File: src/rtl/dcache_assoc.sv
// dcache_assoc: N-way set-associative write-back/write-allocate data cache with true LRU and halt flush.
// Optional macro DCACHE_HITCOUNT_EN adds a hit-minus-miss counter written to 0x3100 after the flush.
module dcache_assoc #(
    parameter int WAYS  = 2,
    parameter int SETS  = 8,
    parameter int WORDS = 2
) (
    input  logic        CLK,
    input  logic        nRST,
    input  logic        halt,
    input  logic        dmemREN,
    input  logic        dmemWEN,
    input  logic [31:0] dmemaddr,
    input  logic [31:0] dmemstore,
    output logic        dhit,
    output logic [31:0] dmemload,
    output logic        flushed,
    output logic        dREN,
    output logic        dWEN,
    output logic [31:0] daddr,
    output logic [31:0] dstore,
    input  logic        dwait,
    input  logic [31:0] dload
);
    localparam int IW = $clog2(SETS);
    localparam int OB = $clog2(WORDS);
    localparam int BW = (OB > 0) ? OB : 1;
    localparam int AB = $clog2(WAYS);
    localparam int AW = (AB > 0) ? AB : 1;
    localparam int TW = 30 - IW - OB;

`ifdef DCACHE_HITCOUNT_EN
    typedef enum logic [2:0] {IDLE, WB, FILL, FLUSH, HALTED, COUNT} state_t;
`else
    typedef enum logic [2:0] {IDLE, WB, FILL, FLUSH, HALTED} state_t;
`endif

    logic          r_valid [SETS][WAYS];
    logic          r_dirty [SETS][WAYS];
    logic [TW-1:0] r_tag   [SETS][WAYS];
    logic [AW-1:0] r_age   [SETS][WAYS];
    logic [31:0]   r_data  [SETS][WAYS][WORDS];

    state_t        r_state, w_next;
    logic [IW-1:0] r_idx;
    logic [AW-1:0] r_way;
    logic [TW-1:0] r_reqtag;
    logic [BW-1:0] r_beat;
    logic          r_missed;
`ifdef DCACHE_HITCOUNT_EN
    logic [31:0]   r_hitcnt;
`endif

    logic [TW-1:0] w_tag;
    logic [IW-1:0] w_idx;
    logic [BW-1:0] w_off;
    logic [1:0]    w_unused_bits;
    logic          w_any, w_found, w_hit, w_miss, w_last, w_fl_dirty, w_fl_end;
    logic [AW-1:0] w_hway, w_vway;

    assign w_tag         = dmemaddr[31 -: TW];
    assign w_idx         = dmemaddr[2 + OB +: IW];
    assign w_unused_bits = dmemaddr[1:0];
    if (OB > 0) begin : g_off
        assign w_off = dmemaddr[2 +: BW];
    end else begin : g_nooff
        assign w_off = '0;
    end

    function automatic logic [31:0] mkaddr(input logic [TW-1:0] t, input logic [IW-1:0] i,
                                           input logic [BW-1:0] b);
        return (32'(t) << (IW + OB + 2)) | (32'(i) << (OB + 2)) | (32'(b) << 2);
    endfunction

    // Hit way is the lowest matching way; victim is lowest invalid way, else the oldest.
    always_comb begin
        w_any   = 1'b0;
        w_hway  = '0;
        w_found = 1'b0;
        w_vway  = '0;
        for (int unsigned w = 0; w < WAYS; w++) begin
            if (r_valid[w_idx][w] && (r_tag[w_idx][w] == w_tag) && !w_any) begin
                w_hway = AW'(w);
                w_any  = 1'b1;
            end
            if (!r_valid[w_idx][w] && !w_found) begin
                w_vway  = AW'(w);
                w_found = 1'b1;
            end
        end
        if (!w_found) begin
            for (int unsigned w = 0; w < WAYS; w++) begin
                if (r_age[w_idx][w] == AW'(WAYS - 1)) w_vway = AW'(w);
            end
        end
    end

    assign w_hit      = (r_state == IDLE) && !halt && (dmemREN || dmemWEN) && w_any;
    assign w_miss     = (r_state == IDLE) && !halt && (dmemREN || dmemWEN) && !w_any;
    assign w_last     = (r_beat == BW'(WORDS - 1));
    assign w_fl_dirty = r_valid[r_idx][r_way] && r_dirty[r_idx][r_way];
    assign w_fl_end   = (r_idx == IW'(SETS - 1)) && (r_way == AW'(WAYS - 1));

    always_ff @(posedge CLK) begin
        if (!nRST) r_state <= IDLE;
        else       r_state <= w_next;
    end

    always_comb begin
        w_next   = r_state;
        dhit     = 1'b0;
        dmemload = '0;
        flushed  = 1'b0;
        dREN     = 1'b0;
        dWEN     = 1'b0;
        daddr    = '0;
        dstore   = '0;
        case (r_state)
            IDLE: begin
                if (halt) begin
                    w_next = FLUSH;
                end else if (w_hit) begin
                    dhit     = 1'b1;
                    dmemload = r_data[w_idx][w_hway][w_off];
                end else if (w_miss) begin
                    w_next = (r_valid[w_idx][w_vway] && r_dirty[w_idx][w_vway]) ? WB : FILL;
                end
            end
            WB: begin
                dWEN   = 1'b1;
                daddr  = mkaddr(r_tag[r_idx][r_way], r_idx, r_beat);
                dstore = r_data[r_idx][r_way][r_beat];
                if (!dwait && w_last) w_next = FILL;
            end
            FILL: begin
                dREN  = 1'b1;
                daddr = mkaddr(r_reqtag, r_idx, r_beat);
                if (!dwait && w_last) w_next = IDLE;
            end
            FLUSH: begin
                if (w_fl_dirty) begin
                    dWEN   = 1'b1;
                    daddr  = mkaddr(r_tag[r_idx][r_way], r_idx, r_beat);
                    dstore = r_data[r_idx][r_way][r_beat];
                end
                if ((!w_fl_dirty || (!dwait && w_last)) && w_fl_end) begin
`ifdef DCACHE_HITCOUNT_EN
                    w_next = COUNT;
`else
                    w_next = HALTED;
`endif
                end
            end
            HALTED: flushed = 1'b1;
`ifdef DCACHE_HITCOUNT_EN
            COUNT: begin
                dWEN   = 1'b1;
                daddr  = 32'h0000_3100;
                dstore = r_hitcnt;
                if (!dwait) w_next = HALTED;
            end
`endif
            default: w_next = IDLE;
        endcase
        // Asserted reset kills any memory request combinationally.
        if (!nRST) begin
            dhit     = 1'b0;
            dmemload = '0;
            flushed  = 1'b0;
            dREN     = 1'b0;
            dWEN     = 1'b0;
            daddr    = '0;
            dstore   = '0;
        end
    end

    always_ff @(posedge CLK) begin
        if (!nRST) begin
            for (int unsigned s = 0; s < SETS; s++) begin
                for (int unsigned w = 0; w < WAYS; w++) begin
                    r_valid[s][w] <= 1'b0;
                    r_dirty[s][w] <= 1'b0;
                    r_age[s][w]   <= AW'(w);
                end
            end
            r_idx    <= '0;
            r_way    <= '0;
            r_reqtag <= '0;
            r_beat   <= '0;
            r_missed <= 1'b0;
`ifdef DCACHE_HITCOUNT_EN
            r_hitcnt <= '0;
`endif
        end else begin
            case (r_state)
                IDLE: begin
                    if (halt) begin
                        r_idx  <= '0;
                        r_way  <= '0;
                        r_beat <= '0;
                    end else if (w_hit) begin
                        for (int unsigned w = 0; w < WAYS; w++) begin
                            if (AW'(w) == w_hway)
                                r_age[w_idx][w] <= '0;
                            else if (r_age[w_idx][w] < r_age[w_idx][w_hway])
                                r_age[w_idx][w] <= r_age[w_idx][w] + 1'b1;
                        end
                        if (dmemWEN) begin
                            r_data[w_idx][w_hway][w_off] <= dmemstore;
                            r_dirty[w_idx][w_hway]       <= 1'b1;
                        end
                        r_missed <= 1'b0;
`ifdef DCACHE_HITCOUNT_EN
                        if (!r_missed) r_hitcnt <= r_hitcnt + 32'd1;
`endif
                    end else if (w_miss) begin
                        r_idx    <= w_idx;
                        r_way    <= w_vway;
                        r_reqtag <= w_tag;
                        r_beat   <= '0;
                        r_missed <= 1'b1;
`ifdef DCACHE_HITCOUNT_EN
                        r_hitcnt <= r_hitcnt - 32'd1;
`endif
                    end
                end
                WB: begin
                    if (!dwait) begin
                        if (w_last) begin
                            r_beat               <= '0;
                            r_dirty[r_idx][r_way] <= 1'b0;
                        end else begin
                            r_beat <= r_beat + 1'b1;
                        end
                    end
                end
                FILL: begin
                    if (!dwait) begin
                        r_data[r_idx][r_way][r_beat] <= dload;
                        if (w_last) begin
                            r_beat                <= '0;
                            r_tag[r_idx][r_way]   <= r_reqtag;
                            r_valid[r_idx][r_way] <= 1'b1;
                            r_dirty[r_idx][r_way] <= 1'b0;
                        end else begin
                            r_beat <= r_beat + 1'b1;
                        end
                    end
                end
                FLUSH: begin
                    if (!w_fl_dirty || (!dwait && w_last)) begin
                        r_valid[r_idx][r_way] <= 1'b0;
                        r_dirty[r_idx][r_way] <= 1'b0;
                        r_beat                <= '0;
                        if (r_way == AW'(WAYS - 1)) begin
                            r_way <= '0;
                            r_idx <= r_idx + 1'b1;
                        end else begin
                            r_way <= r_way + 1'b1;
                        end
                    end else if (!dwait) begin
                        r_beat <= r_beat + 1'b1;
                    end
                end
                default: ;
            endcase
        end
    end
endmodule

File: config.mk
export PLATFORM = asap7
export DESIGN_NAME = dcache_assoc
export DESIGN_NICKNAME = d
export VERILOG_FILES = /design/src/rtl/dcache_assoc.sv
export SDC_FILE = /design/constraint.sdc
export NUM_CORES = 2
export LEC_CHECK = 0
export ABC_AREA = 1
export BUFFER_PORTS_ARGS = -buffer_cell BUFx2_ASAP7_75t_R
export CORE_UTILIZATION = 30
export CORNER = WC
export CTS_CLUSTER_DIAMETER = 40
export DETAILED_ROUTE_END_ITERATION = 8
export PLACE_DENSITY = 0.51
export SYNTH_ARGS = -nofsm -noshare
export SYNTH_HDL_FRONTEND = slang
export SYNTH_SLANG_ARGS = --single-unit
export TNS_END_PERCENT = 10
File: constraint.sdc
# times in ps, capacitances in fF
create_clock -name CLK -period 870 [get_ports CLK]
set_clock_uncertainty 20 [all_clocks]
set_input_delay 87 -clock CLK [delete_from_list [all_inputs] [get_ports CLK]]
set_output_delay 87 -clock CLK [all_outputs]
set_load 5 [all_outputs]
==> flow_summary.ini <==
[run_status]
status = finished with violations
violations = setup timing

[final_layout]
fin_cells = 12600
fin_util_pct = 33.1
antenna_cells = 0
fillers = 22100
syn_to_final_growth_pct = 9.66
finalNetCount = 11900
drive_gt1_share_pct = 22.1

[synthesis]
yosysMostFrequentCell = AO21x1
synthTopCellsByArea = DFFHQNx1, NAND3x1, AO21x1
ys_seq_elements = 1525
syn_area_um2 = 1440
yosysTopAreaCell = DFFHQNx1
seq_area_frac_synth_pct = 31.0
synthFlopType = DFFHQNx1
ys_warn_count = 1
synth_async_sr_flop_share_pct = 0
synth_top_area_share_pct = 31.0
synthesis.instances = 11500
synthTopCellsByCount = AO21x1, DFFHQNx1, NAND2x1
synth_cell_types = 39
avgSynthCellArea_um2 = 0.124

[clock_network]
cts_htree_levels = 3
cts_tree = built
clk_pin_slew_worst_paths_ps = 24
root_buffer = BUFx16f
clock_latency_ps = 173
numCtsBuffers = 99
cts_max_path_buffers = 4
cts_sinks = 1525

[detailed_routing]
wl_per_cell_um = 4.07
via_count = 116000
drt-total-wl_um = 51500
drt_iter0_markers = 2193
firstDrtPassIters = 8
detail-route-antenna-nets = 0
via_per_inst = 9.18
drc = 0

[timing]
setup_ws_ps = -101
max_freq_ghz = 1.03
rsz0062_at_grt = true
layout_min_cycle_time_ps = 971
maxSlewHeadroom_pct = 1.98
period_share_pct = 112
final_max_slew_viol_count = 0
setup_viol = 215
hold_viol = 0
tightest_slew_ps = 314

[global_route]
grt_max_degree = 85
grt_pass1_vias = 93500
grt_pass1_wl_um = 68300
grtUsageTotal_pct = 11.4
overflow = 0

[floorplan]
pin_count = 202
die-area_um2 = 5070
die_w_um = 71.2
die_y_um = 71.2
initial_core_util_pct = 30.2
placementRows = 255
coreArea_um2 = 4760

[worst_setup_path]
setup.worst_path.end = dmemload[12]
crit_path_start_kind = register
reg2reg_to = r_data[3][122]
reg2reg_setup_slack_ps = -20
critPathRequiredTime_ps = 763
worstReg2RegStart = r_valid[4][1]
crit_fanout = 7
cp-end-kind = output port
r2r_cells = 22
critical_path.startpoint = r_valid[4][1]
critical_path_class = reg2out
cp_data_arrival_time_ps = 864

[pwr]
leakagePower_nw = 20800
power_mw = 6.50
powerDensity_nw_per_um2 = 4130
irDropWorstVdd_mv = 2.02

[place]
hpwl_um = 33600
place_inst = 12200
pre_cts_slack_ps = -86.0
place_congestion = 0.598
numPortBuffers = 197

[min_path]
hp-class = in2reg

[run]
drv_cap = 0
routing by layer:
| layer | global-route usage (%) | wire, um |
|---|---|---|
| M2 | 28.1 | 20500 |
| M5 | 1.18 | 745 |
| M4 | 3.08 | 5860 |
| M7 | 0 | 0 |
| M3 | 22.8 | 24400 |
| M6 | 0 | 3 |
area by class of cell:
class,instances,area [um2],area share [%]
timing repair inverter,2,0.175,0.0111
sequential,1525,445,28.3
tie,2,0.0875,0.00556
multi-input combinational,8103,866,55.0
timing repair buffer,1429,157,9.95
inverter,643,29.5,1.87
tap,767,22.4,1.42
clock buffer,153,51.9,3.30
clock inverter,23,2.83,0.180
how the worst min path moves through the flow:
stage	start	to	slack [ps]	cells past startpoint
floorplan	r_data[4][82]	r_data[4][82]	54	1
global placement	r_data[4][95]	r_data[4][95]	56	1
detailed placement	r_data[6][90]	r_data[6][90]	57	1
CTS	dmemaddr[10]	r_reqtag[4]	0.3	5
global route	dmemstore[8]	r_data[4][104]	15	4
finish	dmemstore[15]	r_data[1][15]	26	4
state kept, by name (all words and copies together), names as in the netlist, named ones only:
register,count
r_reqtag,26
r_way,1
r_idx,3
r_dirty,16
r_valid,16
r_data,1024
r_tag,416
r_state,3
r_age,16
r_beat,1
cell families after synthesis:
family,count (synthesis),share of synthesized area (%)
AND/OR/NAND/NOR,3768,28.8
AO/OA/AOI/OAI,4321,31.3
XOR/XNOR,14,0.156
other,1,0.00305
buffers and inverters,1911,8.76
flip-flops,1525,31.0
timing repair:
action / CTS / global route
gates cloned: 2 / 38
setup endpoints to repair: 96 / 578
hold endpoints to repair: 88 / 0
hold buffers: 80 / 0
setup buffers: 40 / 66
pin swaps: 35 / 55
gates resized for setup: 102 / 351
critical path, cell delays in order (launching register included):
cell,delay (ps)
DFFHQNx1,102
NOR2x1,33
OAI21x1,27
AOI21x1,23
NOR2x1,25
INVx1,33
NAND2x1,31
NOR2x1,25
NAND2x1,30
NOR3x1,33
NAND2x2,44
BUFx2,44
AOI21x1,27
BUFx6f,35
INVx3,36
BUFx6f,50
AOI21x1,34
BUFx3,45
cells in the final DEF, fill, tap and decap left out, drive strengths merged, types with 86 or more instances in the layout:
master,instances
NAND3,1062
AO21,1902
DFFHQN,1525
INV,664
NAND2,1214
AND3,177
NOR2,850
OR3,153
OR4,118
OA21,740
BUF,1582
AO22,145
AO221,96
AND2,86
OAI21,887
OAI22,135
AOI21,214
where the power goes:
group / switching [mW] / internal, mW / total (mW)
combinational: 1.33 / 1.11 / 2.46
clock: 0.657 / 1.05 / 1.71
sequential: 0.235 / 2.09 / 2.33
total: 2.23 / 4.26 / 6.50
through the flow:
stage / instance area [um2] / hold WS, ps / TNS (ps)
final: 1570 / 26.4 / -5264
after floorplan: 1440 / 54.3 / -6.43
after detailed placement: 1480 / 56.5 / -66292
after CTS: 1550 / 0.295 / -7987
after global routing: 1570 / 14.7 / -12713
after global placement: 1480 / 55.8 / -77424
(Power assumes the default switching activity.)
